===== config.mk =====
export PLATFORM = ihp-sg13g2
export DESIGN_NAME = marquee_scroller
export DESIGN_NICKNAME = d
export VERILOG_FILES = /design/src/rtl/marquee_scroller.sv
export SDC_FILE = /design/constraint.sdc
export NUM_CORES = 1
export LEC_CHECK = 0
export ABC_AREA = 1
export BUFFER_PORTS_ARGS = -buffer_cell sg13g2_buf_1
export CELL_PAD_IN_SITES_DETAIL_PLACEMENT = 2
export CELL_PAD_IN_SITES_GLOBAL_PLACEMENT = 2
export CORE_MARGIN = 20
export CORE_UTILIZATION = 36
export DETAILED_ROUTE_END_ITERATION = 12
export GPL_TIMING_DRIVEN = 1
export PLACE_DENSITY_LB_ADDON = 0.1
export SLEW_MARGIN = 30
export SYNTH_ARGS = -nofsm -noshare
export SYNTH_HDL_FRONTEND = slang
export SYNTH_SLANG_ARGS = --single-unit

===== constraint.sdc =====
create_clock -name clk -period 2.8 [get_ports clk]
set_input_delay 0.56 -clock clk [delete_from_list [all_inputs] [get_ports clk]]
set_output_delay 0.56 -clock clk [all_outputs]
set_load 0.05 [all_outputs]

===== src/rtl/marquee_scroller.sv =====
// marquee_scroller: scrolling-text engine for multi-digit 16-segment LED displays.
// A message RAM is read one character per scroll tick; the character is decoded by an
// external combinational ROM (ascii -> segments) and shifted into the digit register.
// Optional feature: define MARQUEE_BIDIR_EN to let the dir input select right shifts.
// Without it dir is ignored and the display always scrolls left.
module marquee_scroller #(
    parameter int unsigned NUM_DIGITS = 4,
    parameter int unsigned MSG_DEPTH  = 32,
    parameter int unsigned ADDR_W     = 5,
    parameter int unsigned DIV_W      = 23
) (
    input  logic                       clk,
    input  logic                       rst,
    input  logic                       enable,
    input  logic                       dir,
    input  logic [DIV_W-1:0]           div,
    input  logic [ADDR_W:0]            msg_len,
    input  logic                       wr_en,
    input  logic [ADDR_W-1:0]          wr_addr,
    input  logic [7:0]                 wr_data,
    output logic [7:0]                 ascii,
    input  logic [15:0]                segments,
    output logic [16*NUM_DIGITS-1:0]   digits,
    output logic                       wrap
);

    localparam int unsigned DigW = 16 * NUM_DIGITS;

    localparam logic [DIV_W-1:0]  DivMin   = DIV_W'(4);
    localparam logic [DIV_W-1:0]  DivOne   = DIV_W'(1);
    localparam logic [ADDR_W:0]   LenMax   = (ADDR_W + 1)'(MSG_DEPTH);
    localparam logic [ADDR_W:0]   LenOne   = (ADDR_W + 1)'(1);
    localparam logic [7:0]        AsciiRst = 8'h20;

    typedef enum logic [1:0] {
        StIdle   = 2'd0,
        StFetch  = 2'd1,
        StDecode = 2'd2,
        StShift  = 2'd3
    } state_e;

    state_e state_q, state_d;

    logic [DIV_W-1:0]  cnt_q, cnt_d;
    logic [DIV_W-1:0]  period_q, period_d;
    logic [DIV_W-1:0]  div_eff;
    logic              tick;

    logic [ADDR_W-1:0] ptr_q, ptr_d;
    logic [ADDR_W:0]   len_eff;
    logic [ADDR_W:0]   ptr_inc;
    logic              ptr_wraps;

    logic [7:0]        mem [MSG_DEPTH];
    logic [7:0]        rd_data_q;
    logic              rd_en;

    logic [7:0]        ascii_q, ascii_d;
    logic [DigW-1:0]   digits_q, digits_d;
    logic              wrap_q, wrap_d;

`ifndef MARQUEE_BIDIR_EN
    // dir has no effect in the left-only build.
    logic unused_dir;
    assign unused_dir = dir;
`endif

    // Prescaler: counts 0..div_eff-1 while enabled; the period is latched at count 0 so a
    // div change never truncates or stretches a period already in progress.
    always_comb begin
        div_eff  = (div < DivMin) ? DivMin : div;
        tick     = enable && (cnt_q == period_q - DivOne);
        cnt_d    = cnt_q;
        period_d = period_q;
        if (enable) begin
            if (cnt_q == '0) begin
                period_d = div_eff;
            end
            if (tick) begin
                cnt_d = '0;
            end else begin
                cnt_d = cnt_q + DivOne;
            end
        end
    end

    // Sequencer next state: one fetch/decode/shift pass per tick.
    always_comb begin
        state_d = state_q;
        unique case (state_q)
            StIdle:   if (tick) state_d = StFetch;
            StFetch:  state_d = StDecode;
            StDecode: state_d = StShift;
            StShift:  state_d = StIdle;
            default:  state_d = StIdle;
        endcase
    end

    // Read pointer advance; a length at or below the pointer forces a wrap to 0.
    always_comb begin
        if (msg_len == '0) begin
            len_eff = LenOne;
        end else if (msg_len > LenMax) begin
            len_eff = LenMax;
        end else begin
            len_eff = msg_len;
        end
        ptr_inc   = {1'b0, ptr_q} + LenOne;
        ptr_wraps = (ptr_inc >= len_eff);
        ptr_d     = ptr_q;
        wrap_d    = 1'b0;
        if (state_q == StShift) begin
            wrap_d = ptr_wraps;
            ptr_d  = ptr_wraps ? '0 : ptr_inc[ADDR_W-1:0];
        end
    end

    // Character presented to the ROM: live RAM data in DECODE, otherwise held. The held
    // copy keeps segments stable through SHIFT.
    always_comb begin
        ascii_d = ascii_q;
        if (state_q == StDecode) begin
            ascii_d = rd_data_q;
        end
    end

    // Display register: shift the decoded pattern in during SHIFT.
    always_comb begin
        digits_d = digits_q;
        if (state_q == StShift) begin
`ifdef MARQUEE_BIDIR_EN
            if (dir) begin
                digits_d = (digits_q >> 16) | (DigW'(segments) << (DigW - 16));
            end else begin
                digits_d = (digits_q << 16) | DigW'(segments);
            end
`else
            digits_d = (digits_q << 16) | DigW'(segments);
`endif
        end
    end

    assign rd_en = (state_q == StFetch);

    // Message RAM: synchronous write, synchronous read-before-write, never cleared.
    always_ff @(posedge clk) begin
        if (wr_en) begin
            mem[wr_addr] <= wr_data;
        end
        if (rd_en) begin
            rd_data_q <= mem[ptr_q];
        end
    end

    // Control and display state with asynchronous reset.
    always_ff @(posedge clk or posedge rst) begin
        if (rst) begin
            state_q  <= StIdle;
            cnt_q    <= '0;
            period_q <= DivMin;
            ptr_q    <= '0;
            ascii_q  <= AsciiRst;
            digits_q <= '0;
            wrap_q   <= 1'b0;
        end else begin
            state_q  <= state_d;
            cnt_q    <= cnt_d;
            period_q <= period_d;
            ptr_q    <= ptr_d;
            ascii_q  <= ascii_d;
            digits_q <= digits_d;
            wrap_q   <= wrap_d;
        end
    end

    assign ascii  = ascii_d;
    assign digits = digits_q;
    assign wrap   = wrap_q;

endmodule


==> results of run 1 <==
critical path: stages (launching register included):
cell and delay (ns):
sg13g2_dfrbpq_1 0.20, sg13g2_nor2_2 0.11, sg13g2_nand4_1 0.14, sg13g2_buf_4 0.11, sg13g2_nor3_2 0.08, sg13g2_nand4_1 0.19, sg13g2_nor3_2 0.13, sg13g2_buf_1 0.13
sg13g2_nand3_1 0.15, sg13g2_nor2_1 0.09, sg13g2_nand2_1 0.09, sg13g2_nand3_1 0.06, sg13g2_nand2_1 0.06, sg13g2_nor3_1 0.12, sg13g2_nand3_1 0.12, sg13g2_nor3_2 0.10
sg13g2_nand3_1 0.18, sg13g2_inv_4 0.07, sg13g2_buf_2 0.16, sg13g2_nor2_2 0.05
where the power goes:
group | switching, mW | internal, mW | total [mW]
Sequential | 0.269 | 8.48 | 8.74
Clock | 1.75 | 3.37 | 5.13
Combinational | 0.617 | 0.431 | 1.05
state kept, by name, summed over array words and instances (netlist names):
| register | count |
|---|---|
| period_q | 23 |
| digits | 64 |
| mem | 256 |
| cnt_q | 23 |
| state_q | 2 |
| ptr_q | 5 |
| ascii_q | 8 |
| rd_data_q | 8 |
| wrap | 1 |
how the worst max path moves through the flow:
stage	depth (start not counted)	startpoint	slack, ns	end
2_1_floorplan	20	enable	0.44	cnt_q[21]
3_3_place_gp	15	period_q[1]	0.19	cnt_q[8]
3_5_place_dp	15	period_q[0]	0.12	cnt_q[10]
4_1_cts	15	period_q[1]	0.09	cnt_q[10]
5_1_grt	19	period_q[1]	0.08	cnt_q[10]
6_report	19	period_q[1]	0.35	cnt_q[10]
synth_stat cells:
master and instances:
sg13g2_nand2b_1 127, sg13g2_nor3_2 5, sg13g2_nand4_1 12, sg13g2_nand3b_1 3
sg13g2_a21o_1 2, sg13g2_inv_1 123, sg13g2_nor4_1 7, sg13g2_a221oi_1 6
sg13g2_buf_2 3, sg13g2_dfrbpq_1 390, sg13g2_buf_4 4, sg13g2_nor2_2 29
sg13g2_nor2_1 57, sg13g2_xnor2_1 34, sg13g2_o21ai_1 340, sg13g2_inv_4 1
sg13g2_buf_1 177, sg13g2_nor3_1 21, sg13g2_tiehi 1, sg13g2_and4_1 1
sg13g2_a22oi_1 28, sg13g2_nand2_1 442, sg13g2_a21oi_1 81, sg13g2_buf_8 2
sg13g2_buf_16 2, sg13g2_nor2b_1 3, sg13g2_nand2_2 5, sg13g2_xor2_1 2
sg13g2_nand3_1 197, sg13g2_mux2_1 4
logic make-up after synthesis:
| group | count (synthesis) | share of synthesized area (%) |
|---|---|---|
| and+or+nand+nor | 909 | 22.3 |
| AOI/OAI and AO/OA | 457 | 12.6 |
| DFF | 390 | 56.8 |
| buffers and inverters | 312 | 6.51 |
| xor gates and xnor gates | 36 | 1.55 |
| muxes | 4 | 0.216 |
| other | 1 | 0.0216 |
cell type report:
type                            count  area [sq um]
Timing Repair Buffer              376          2770
Clock buffer                       65          2950
Inverter                          124           682
Clock inverter                      1          7.26
Tie cell                          264          1920
Fill cell                        6087         52600
Multi-Input combinational cell   1406         12300
Sequential cell                   390         19100
layer usage:
layer / GRT usage [%] / share of wire, % / vias to the layer above
Metal1: - / - / 8013
Metal2: 21.6 / 56 / 7134
Metal3: 13.7 / 44 / 88
Metal4: 0.0703 / 0.93 / 0
Metal5: 0 / 0 / -
stage by stage:
| stage | power (mW) | hold WS, ns | util [%] |
|---|---|---|---|
| after detailed placement | 9.85 | 0.274 | 39.8 |
| after CTS | 15.0 | 0.281 | 43.0 |
| after global placement | 9.77 | 0.254 | 39.8 |
| after global routing | 15.4 | 0.296 | 43.1 |
| final | 14.9 | 0.274 | 43.1 |
| after floorplan | 9.50 | 0.239 | - |
what timing repair did:
item,in CTS,in global routing
setup buffers,0,6
hold endpoints to repair,0,0
resized for setup,0,0
hold buffers,0,0
setup endpoints to repair,0,24
==> Implementation_results.wiki, run 1 <==
{| class="wikitable"
! Metric !! Value
|-
| Setup violation total in the final timing report || 0
|-
| Highest net fanout along the worst path || 8
|-
| Placement Setup Slack || 0.123 ns
|-
| Synthesis-to-layout area growth || 18.2%
|-
| Clock tree from TritonCTS || built
|-
| Maximum buffer depth of the clock tree || 3
|-
| Via-per-instance ratio || 5.80
|-
| Number of top-level pins || 136
|-
| Synth area leaders || sg13g2_dfrbpq_1 (57%), sg13g2_nand2_1 (9.5%), sg13g2_o21ai_1 (9.2%)
|-
| Power per standard cell area || 375 nW/um^2
|-
| Rel. slew slack || 74.5%
|-
| Worst Path Required || 2.97 ns
|-
| Layout net count || 2683
|-
| F_max || 407 MHz
|-
| Depth of the most critical reg-to-reg path || 19
|-
| Core Footprint || 92300 sq um
|-
| Starting utilization of the core area || 36.4%
|-
| Yosys synthesis warning count || 1
|-
| Number of global-route vias before repair || 16600
|-
| Critical Path Source Type || register
|-
| All-layer global routing usage || 8.64%
|-
| Residual DRC || 0
|-
| Synth cell types || 30
|-
| Leakage power || 3430 nW
|-
| Capture endpoint of the worst hold path || state_q[0]
|-
| Most common cell after layout, fill and taps aside || sg13g2_nand2_1
|-
| Tap cell count || 0
|-
| Wire length of the first global-routing pass || 122000 microns
|-
| Number of buffers added on ports || 134
|-
| Average cell area after synthesis || 15.9 sq um
|-
| Number of DRC violations after detailed-routing iteration 0 || 495
|-
| Peak supply drop || 8570 uV
|-
| Fraction of post-synthesis cell area in the top cell type by area || 56.8%
|-
| Grt total ovfl || 0
|-
| Clock net sink count || 390
|-
| RD Place Congestion || 0.551
|-
| RSZ-0062 raised after global routing || false
|-
| Share of the yosys chip area belonging to registers || 56.8%
|-
| Number of violations of the max-capacitance limit || 0
|-
| Top cell type by total area after synthesis || sg13g2_dfrbpq_1
|-
| Fraction of layout cells with a size suffix above 1 || 4.61%
|-
| Remaining number of nets flagged by the antenna check after routing || 0
|-
| Count of standard-cell rows || 80
|-
| Tightest Hold Check Type || reg -> reg
|-
| Cell count after synthesis || 2109
|-
| Num CTS Buffers || 58
|-
| Category of the most critical setup path || reg -> reg
|-
| Floorplan die height || 346 microns
|-
| Cells on Worst Hold Path || 1
|-
| Sum Neg Setup Slack || 0 ns
|-
| Area of all placed cells without fillers || 39800 sq um
|-
| Number of pins exceeding their max-slew limit in the final report || 0
|-
| Outcome || completed
|-
| Initial antenna violation count || 0
|-
| Fin. Hold Viols || 0
|-
| Slack of the worst reg-to-reg path || 0.35 ns
|-
| HP Start || state_q[0]
|-
| Reg clk slew, reported paths || 0.02 ns
|-
| Metal2 WL || 44500 microns
|-
| Area of the die || 119000 sq um
|-
| Total placed instance area || 36700 sq um
|-
| Routed via count || 15200
|-
| Final critical-path required period || 2.45 ns
|-
| Netlist area before placement || 33600 sq um
|-
| Sum of routed wire length over all layers || 80200 microns
|-
| First-pass detailed-route iteration total || 6
|-
| Clk Latency, worst-skew pair || 0.29 ns
|-
| N_diodes || 0
|-
| Crit path capture type || register
|-
| Arrival time worst endpoint || 2.63 ns
|-
| Final Cycle Share || 87.7%
|-
| Highest-count cells in the layout ignoring fill and taps || sg13g2_nand2_1 (442), sg13g2_dfrbpq_1 (390), sg13g2_buf_1 (362), sg13g2_o21ai_1 (340), sg13g2_tiehi (264)
|-
| Count of placed standard cells including taps || 2554
|-
| Clock root buffer || sg13g2_buf_16
|-
| Reg-to-reg startpoint || period_q[1]
|-
| Slew @ Worst Pin || 0.639 ns
|-
| Critical R2R Capture || cnt_q[10]
|-
| Pin count of the biggest net entering global routing || 9
|-
| Worst clock skew || 0.00892 ns
|-
| Synth Register Bits || 390
|-
| Final critical-path setup slack || 0.345 ns
|-
| H-tree Lvls || 3
|-
| Metal4 wire length || 743 microns
|-
| Final instance count without filler cells || 2626
|-
| Pins over their fanout limit || 0
|-
| Routed wire length per instance || 30.6 microns
|-
| Metal3 wire len || 34900 microns
|-
| Final HPWL DP || 62200 microns
|-
| Die span in x || 346 microns
|}
(Power assumes the default switching activity.)
==> run 2, diff against run 1 <==
--- a/config.mk
+++ b/config.mk
@@ -7,10 +7,10 @@
 export LEC_CHECK = 0
 export ABC_AREA = 1
 export BUFFER_PORTS_ARGS = -buffer_cell sg13g2_buf_1
-export CELL_PAD_IN_SITES_DETAIL_PLACEMENT = 2
-export CELL_PAD_IN_SITES_GLOBAL_PLACEMENT = 2
+export CELL_PAD_IN_SITES_DETAIL_PLACEMENT = 1
+export CELL_PAD_IN_SITES_GLOBAL_PLACEMENT = 1
 export CORE_MARGIN = 20
-export CORE_UTILIZATION = 36
+export CORE_UTILIZATION = 40
 export DETAILED_ROUTE_END_ITERATION = 12
 export GPL_TIMING_DRIVEN = 1
 export PLACE_DENSITY_LB_ADDON = 0.1
==> run 2 against run 1 <==
  * Sequential share of layout area barely moved
  * First-iteration DRC count up 11%
  * Register-to-register slack worse by 0.08 ns
  * Flip-flop and latch count did not move
  * Cell area hardly changed
  * Count of clock-buffer cells in the layout stayed put
  * Sequential power about the same
  * Critical path depth grew 1
  * Clock power barely moved
  * Combinational power hardly changed
  * Die area is 8.9% lower
  * Cell count up 0.11%
  * Critical endpoint is now cnt_q[21]
  * Largest power group unchanged
  * Highest routed layer unchanged
==> Implementation_results.wiki, run 2 (synthesized netlist as in run 1, its figures left out) <==
{| class="wikitable"
! Metric !! Value
|-
| Pins over their fanout limit || 0 (unchanged)
|-
| Number of buffers added on ports || 134 (unchanged)
|-
| Initial antenna violation count || 0 (unchanged)
|-
| Metal2 usage in global routing || 21.7% (was 21.6%)
|-
| Tightest Hold Check Type || reg -> reg (unchanged)
|-
| Overall power consumption || 14.9 mW (about the same)
|-
| Final HPWL DP || 58400 microns (was 62200 microns)
|-
| Count of placed standard cells including taps || 2558 (was 2554)
|-
| Largest register FFs || 256 (unchanged)
|-
| RD Place Congestion || 0.471 (was 0.551)
|-
| Cell chain of the critical path || nand2_1 > nor3_1 > inv_1 > nor2_2 > nand3_1 > nor2_2 > nand2_1 > nor2_1 > nand2_1 > nor2_2 > nand2_1 > nor2_2 > nand3_1 > nor3_2 > nand2_2 > nor2_1 > nand3_1 > nand2_1 > nand2_1 > nor2_2 (was nor2_2 > nand4_1 > buf_4 > nor3_2 > nand4_1 > nor3_2 > buf_1 > nand3_1 > nor2_1 > nand2_1 > nand3_1 > nand2_1 > nor3_1 > nand3_1 > nor3_2 > nand3_1 > inv_4 > buf_2 > nor2_2)
|-
| All-layer global routing usage || 8.96% (was 8.64%)
|-
| Area of all placed cells without fillers || 39800 sq um (about the same)
|-
| Grt total ovfl || 0 (unchanged)
|-
| Rel. slew slack || 81.1% (was 74.5%)
|-
| Reg clk slew, reported paths || 0.02 ns (about the same)
|-
| Number of violations of the max-capacitance limit || 0 (unchanged)
|-
| Number of DRC violations after detailed-routing iteration 0 || 547 (was 495)
|-
| H-tree Lvls || 3 (unchanged)
|-
| Number of global-route vias before repair || 16200 (was 16600)
|-
| Clock tree from TritonCTS || built (unchanged)
|-
| Count of standard-cell rows || 75 (was 80)
|-
| Final critical-path required period || 2.53 ns (was 2.45 ns)
|-
| Peak supply drop || 13900 uV (was 8570 uV)
|-
| Maximum buffer depth of the clock tree || 3 (unchanged)
|-
| RSZ-0062 raised after global routing || false (unchanged)
|-
| Arrival time worst endpoint || 2.70 ns (was 2.63 ns)
|-
| Category of the most critical setup path || reg -> reg (unchanged)
|-
| Sum Neg Setup Slack || 0 ns (unchanged)
|-
| Highest-count cells in the layout ignoring fill and taps || sg13g2_nand2_1 (442), sg13g2_dfrbpq_1 (390), sg13g2_buf_1 (365), sg13g2_o21ai_1 (340), sg13g2_tiehi (264) (was sg13g2_nand2_1 (442), sg13g2_dfrbpq_1 (390), sg13g2_buf_1 (362), sg13g2_o21ai_1 (340), sg13g2_tiehi (264))
|-
| Total placed instance area || 36800 sq um (was 36700 sq um)
|-
| Final critical-path setup slack || 0.270 ns (was 0.345 ns)
|-
| Setup violation total in the final timing report || 0 (unchanged)
|-
| Remaining number of nets flagged by the antenna check after routing || 0 (unchanged)
|-
| Final Util || 48.5% (was 43.1%)
|-
| Sum of routed wire length over all layers || 75100 microns (was 80200 microns)
|-
| Floorplan die height || 330 microns (was 346 microns)
|-
| Slack of the worst reg-to-reg path || 0.27 ns (was 0.35 ns)
|-
| Final instance count without filler cells || 2629 (was 2626)
|-
| Routed via count || 15200 (about the same)
|-
| Die span in x || 330 microns (was 346 microns)
|-
| Highest net fanout along the worst path || 7 (was 8)
|-
| Area of the die || 109000 sq um (was 119000 sq um)
|-
| Number of top-level pins || 136 (unchanged)
|-
| Via-per-instance ratio || 5.77 (was 5.80)
|-
| Placement Setup Slack || 0.105 ns (was 0.123 ns)
|-
| Worst clock skew || 0.00684 ns (was 0.00892 ns)
|-
| Layer with the highest usage after global routing || Metal2 (unchanged)
|-
| Depth of the most critical reg-to-reg path || 20 (was 19)
|-
| Fraction of layout cells with a size suffix above 1 || 4.60% (was 4.61%)
|-
| Tap cell count || 0 (unchanged)
|-
| Fraction of Metal3 tracks used by global routing || 14.8% (was 13.7%)
|-
| Wire length of the first global-routing pass || 115000 microns (was 122000 microns)
|-
| Most common cell after layout, fill and taps aside || sg13g2_nand2_1 (unchanged)
|-
| Synthesis-to-layout area growth || 18.2% (about the same)
|-
| Outcome || completed (unchanged)
|-
| Number of fill cells in the layout || 5584 (was 6087)
|-
| Clock net sink count || 390 (unchanged)
|-
| Routed wire length per instance || 28.6 microns (was 30.6 microns)
|-
| Slew @ Worst Pin || 0.473 ns (was 0.639 ns)
|-
| Num CTS Buffers || 58 (unchanged)
|-
| Critical R2R Capture || cnt_q[21] (was cnt_q[10])
|-
| Crit path capture type || register (unchanged)
|-
| Final Cycle Share || 90.3% (was 87.7%)
|-
| F_max || 395 MHz (was 407 MHz)
|-
| Layout net count || 2686 (was 2683)
|-
| Leakage power || 2620 nW (was 3430 nW)
|-
| Starting utilization of the core area || 41.0% (was 36.4%)
|-
| Metal4 layer usage reported by global route || 0% (was 0.0703%)
|-
| Most repeated library cell on the critical path || sg13g2_nand2_1 (was sg13g2_nand3_1)
|-
| First-pass detailed-route iteration total || 4 (was 6)
|-
| Clk Latency, worst-skew pair || 0.29 ns (about the same)
|-
| Critical path endpoint || cnt_q[21] (was cnt_q[10])
|-
| Fin. Hold Viols || 0 (unchanged)
|-
| Residual DRC || 0 (unchanged)
|-
| Worst Path Required || 2.97 ns (about the same)
|-
| Crit path from || cnt_q[0] (was period_q[1])
|-
| Stage delay of the slowest cell on the critical path || 0.25 ns (was 0.20 ns)
|-
| Critical Path Source Type || register (unchanged)
|-
| Worst Hold Margin || 0.284 ns (was 0.274 ns)
|-
| Number of pins exceeding their max-slew limit in the final report || 0 (unchanged)
|-
| Clock root buffer || sg13g2_buf_16 (unchanged)
|-
| Core Footprint || 82100 sq um (was 92300 sq um)
|-
| N_diodes || 0 (unchanged)
|-
| Slowest stage cell, crit path || sg13g2_dfrbpq_1 (unchanged)
|-
| Reg-to-reg startpoint || cnt_q[0] (was period_q[1])
|-
| Top reg by flops || mem (unchanged)
|-
| Power per standard cell area || 374 nW/um^2 (was 375 nW/um^2)
|-
| Pin count of the biggest net entering global routing || 9 (unchanged)
|}
run 2: layer usage:
metal	part of all wire (%)	routed length, microns
Metal5	0	0
Metal4	1.1	816
Metal3	46	34300
Metal2	53	40000
run 2: how the worst min path moves through the flow:
stage                    start          to  depth (start not counted)
finish               mem[4][1]   mem[4][1]                          2
CTS                 mem[24][2]  mem[24][2]                          2
global route        state_q[0]  state_q[0]                          1
detailed placement  state_q[0]  state_q[0]                          1
floorplan           state_q[0]  state_q[0]                          1
global placement    state_q[0]  state_q[0]                          1
run 2: area by class of cell:
cell class              instances  area [sq um]  area share (%)
multi-input cells            1406         12300            31.0
clock inverters                 1          7.26          0.0183
tie cells                     264          1920            4.82
inverters                     124           682            1.72
repair buffers                379          2780            6.98
flip-flops and latches        390         19100            48.1
clock buffers                  65          2950            7.42
run 2: repair_timing:
item,in CTS,in global routing
setup buffers,0,5
resized for setup,0,0
setup endpoints to repair,0,17
hold buffers,0,0
run 2: report_power, final:
group	switching [mW]	total, mW	internal [mW]
clock	1.72	5.10	3.37
sequential	0.265	8.74	8.48
combinational	0.604	1.04	0.431
total	2.59	14.9	12.3
run 2: critical path, delay by kind of cell, from the launching register on:
kind | cells | cell delay (ns)
simple gates | 19 | 2.03
flops | 1 | 0.25
buf+inv | 1 | 0.12
==> run 3, diff against run 2 <==
--- a/config.mk
+++ b/config.mk
@@ -9,8 +9,7 @@
 export BUFFER_PORTS_ARGS = -buffer_cell sg13g2_buf_1
 export CELL_PAD_IN_SITES_DETAIL_PLACEMENT = 1
 export CELL_PAD_IN_SITES_GLOBAL_PLACEMENT = 1
-export CORE_MARGIN = 20
-export CORE_UTILIZATION = 40
+export CORE_UTILIZATION = 43
 export DETAILED_ROUTE_END_ITERATION = 12
 export GPL_TIMING_DRIVEN = 1
 export PLACE_DENSITY_LB_ADDON = 0.1
==> run 3 against run 2 <==
  * Core utilization increased by 3.2 points
  * Sequential share of layout area about the same
  * Largest power group unchanged
  * Combinational power about the same
  * First-iteration DRC count increased by 19%
  * Critical path type unchanged
  * Highest routed layer unchanged
  * Critical path depth unchanged
==> Implementation_results.wiki, run 3 (synthesized netlist as in run 1, its figures left out) <==
{| class="wikitable"
! Metric !! Value
|-
| Outcome || completed (unchanged)
|-
| H-tree Lvls || 3 (unchanged)
|-
| F_max || 373 MHz (was 395 MHz)
|-
| Final critical-path required period || 2.68 ns (was 2.53 ns)
|-
| Sum Neg Setup Slack || 0 ns (unchanged)
|-
| Fraction of layout cells with a size suffix above 1 || 4.71% (was 4.60%)
|-
| Arrival time worst endpoint || 2.85 ns (was 2.70 ns)
|-
| Remaining number of nets flagged by the antenna check after routing || 0 (unchanged)
|-
| Worst Path Required || 2.97 ns (about the same)
|-
| Slew @ Worst Pin || 0.503 ns (was 0.473 ns)
|-
| Initial antenna violation count || 0 (unchanged)
|-
| Category of the most critical setup path || reg -> reg (unchanged)
|-
| Metal2 usage in global routing || 23.9% (was 21.7%)
|-
| Routed wire length per instance || 28.0 microns (was 28.6 microns)
|-
| Synthesis-to-layout area growth || 18.4% (was 18.2%)
|-
| Wire length of the first global-routing pass || 114000 microns (was 115000 microns)
|-
| Largest register FFs || 256 (unchanged)
|-
| Overall power consumption || 14.9 mW (about the same)
|-
| Crit path capture type || register (unchanged)
|-
| Leakage power || 2290 nW (was 2620 nW)
|-
| Slowest stage cell, crit path || sg13g2_dfrbpq_1 (unchanged)
|-
| Fin. Hold Viols || 0 (unchanged)
|-
| Clock root buffer || sg13g2_buf_16 (unchanged)
|-
| First-pass detailed-route iteration total || 4 (unchanged)
|-
| Cell chain of the critical path || nor2_2 > nand4_1 > buf_4 > nor3_2 > nand4_1 > buf_2 > nor3_2 > buf_1 > nand3_1 > buf_1 > nand2_1 > nand2_1 > xnor2_1 > nor3_1 > nand3_1 > nor3_2 > nand3_1 > inv_4 > buf_2 > nor2_2 (was nand2_1 > nor3_1 > inv_1 > nor2_2 > nand3_1 > nor2_2 > nand2_1 > nor2_1 > nand2_1 > nor2_2 > nand2_1 > nor2_2 > nand3_1 > nor3_2 > nand2_2 > nor2_1 > nand3_1 > nand2_1 > nand2_1 > nor2_2)
|-
| Pins over their fanout limit || 0 (unchanged)
|-
| Final HPWL DP || 56800 microns (was 58400 microns)
|-
| Reg clk slew, reported paths || 0.02 ns (about the same)
|-
| Stage delay of the slowest cell on the critical path || 0.20 ns (was 0.25 ns)
|-
| Number of pins exceeding their max-slew limit in the final report || 0 (unchanged)
|-
| N_diodes || 0 (unchanged)
|-
| Grt total ovfl || 0 (unchanged)
|-
| Final Cycle Share || 95.7% (was 90.3%)
|-
| Count of standard-cell rows || 73 (was 75)
|-
| Layer with the highest usage after global routing || Metal2 (unchanged)
|-
| Tap cell count || 0 (unchanged)
|-
| Setup violation total in the final timing report || 0 (unchanged)
|-
| Area of the die || 99000 sq um (was 109000 sq um)
|-
| Pin count of the biggest net entering global routing || 9 (unchanged)
|-
| Highest-count cells in the layout ignoring fill and taps || sg13g2_nand2_1 (442), sg13g2_dfrbpq_1 (390), sg13g2_buf_1 (366), sg13g2_o21ai_1 (340), sg13g2_tiehi (264) (was sg13g2_nand2_1 (442), sg13g2_dfrbpq_1 (390), sg13g2_buf_1 (365), sg13g2_o21ai_1 (340), sg13g2_tiehi (264))
|-
| Number of top-level pins || 136 (unchanged)
|-
| Power per standard cell area || 373 nW/um^2 (was 374 nW/um^2)
|-
| Residual DRC || 0 (unchanged)
|-
| Die span in x || 315 microns (was 330 microns)
|-
| Metal4 layer usage reported by global route || 0.168% (was 0%)
|-
| Final critical-path setup slack || 0.120 ns (was 0.270 ns)
|-
| Total placed instance area || 36800 sq um (about the same)
|-
| Post-cts gate resize count || 0 (unchanged)
|-
| Placement Setup Slack || -0.0122 ns (was 0.105 ns)
|-
| Tightest Hold Check Type || reg -> reg (unchanged)
|-
| Slack of the worst reg-to-reg path || 0.12 ns (was 0.27 ns)
|-
| Sum of routed wire length over all layers || 73800 microns (was 75100 microns)
|-
| Number of buffers added on ports || 134 (unchanged)
|-
| Worst Hold Margin || 0.277 ns (was 0.284 ns)
|-
| Starting utilization of the core area || 43.6% (was 41.0%)
|-
| Most common cell after layout, fill and taps aside || sg13g2_nand2_1 (unchanged)
|-
| Clock tree from TritonCTS || built (unchanged)
|-
| Rel. slew slack || 79.9% (was 81.1%)
|-
| Core Footprint || 77100 sq um (was 82100 sq um)
|-
| Worst clock skew || 0.00735 ns (was 0.00684 ns)
|-
| Number of DRC violations after detailed-routing iteration 0 || 650 (was 547)
|-
| Critical Path Source Type || register (unchanged)
|-
| Top reg by flops || mem (unchanged)
|-
| Clock net sink count || 390 (unchanged)
|-
| Area of all placed cells without fillers || 39800 sq um (about the same)
|-
| Num CTS Buffers || 58 (unchanged)
|-
| All-layer global routing usage || 9.68% (was 8.96%)
|-
| Fraction of Metal3 tracks used by global routing || 15.4% (was 14.8%)
|-
| Layout net count || 2690 (was 2686)
|-
| Peak supply drop || 14500 uV (was 13900 uV)
|-
| Via-per-instance ratio || 5.81 (was 5.77)
|-
| RD Place Congestion || 0.465 (was 0.471)
|-
| Quantity of hold-fixing buffers added after cts || 0 (unchanged)
|-
| Number of global-route vias before repair || 16200 (about the same)
|-
| Routed via count || 15300 (was 15200)
|-
| Maximum buffer depth of the clock tree || 3 (unchanged)
|-
| Clk Latency, worst-skew pair || 0.29 ns (about the same)
|-
| Floorplan die height || 315 microns (was 330 microns)
|-
| Number of violations of the max-capacitance limit || 0 (unchanged)
|-
| Highest net fanout along the worst path || 8 (was 7)
|}
-- run 3: cell count changes in the layout (fill, tap and decap cells not counted) --
cell          change
sg13g2_buf_4      +1
sg13g2_buf_2      +2
sg13g2_buf_1      +1
-- run 3: routing by layer --
metal	share of wire, %	wire, microns
Metal5	0	0
Metal4	1.9	1410
Metal3	44	32800
Metal2	54	39500
-- run 3: per-stage QoR --
stage | instances | util (%)
3_5_place_dp | 2559 | 47.7
6_report | 2633 | 51.6
3_3_place_gp | 2559 | 47.7
5_1_grt | 2633 | 51.6
4_1_cts | 2626 | 51.5
2_1_floorplan | 2372 | -
-- run 3: final timing paths --
path / start / endpoint / cells after the start
setup / recovery: period_q[1] / cnt_q[5] / 20
hold / removal: state_q[0] / state_q[0] / 1
setup reg to reg: period_q[1] / cnt_q[5] / 20
hold reg to reg: state_q[0] / state_q[0] / 1
max in group asynchronous: rst / digits[29] / 5
min in group asynchronous: rst / ascii_q[5] / 2
-- run 3: layout make-up --
| type | count | area (sq um) |
|---|---|---|
| Clock buffer | 65 | 2950 |
| Sequential cell | 390 | 19100 |
| Fill cell | 5202 | 37300 |
| Tie cell | 264 | 1920 |
| Multi-Input combinational cell | 1406 | 12300 |
| Clock inverter | 1 | 7.26 |
| Timing Repair Buffer | 383 | 2820 |
| Inverter | 124 | 682 |
-- run 3: worst max-delay path: cells and delay by family, from the launching register on --
kind | cells | cell delay (ns)
xor gates and xnor gates | 1 | 0.10
buffers and inverters | 6 | 0.72
and+or+nand+nor | 13 | 1.53
DFF | 1 | 0.20
-- run 3: repair_timing --
item / in CTS / in global routing
endpoints found under the setup margin: 16 / 24
gates cloned: 0 / 0
pin swaps: 2 / 5
setup buffers: 1 / 7
-- run 3: power breakdown --
part,switching (mW),internal (mW)
clock network,1.70,3.37
logic,0.607,0.431
registers,0.267,8.48
total,2.57,12.3
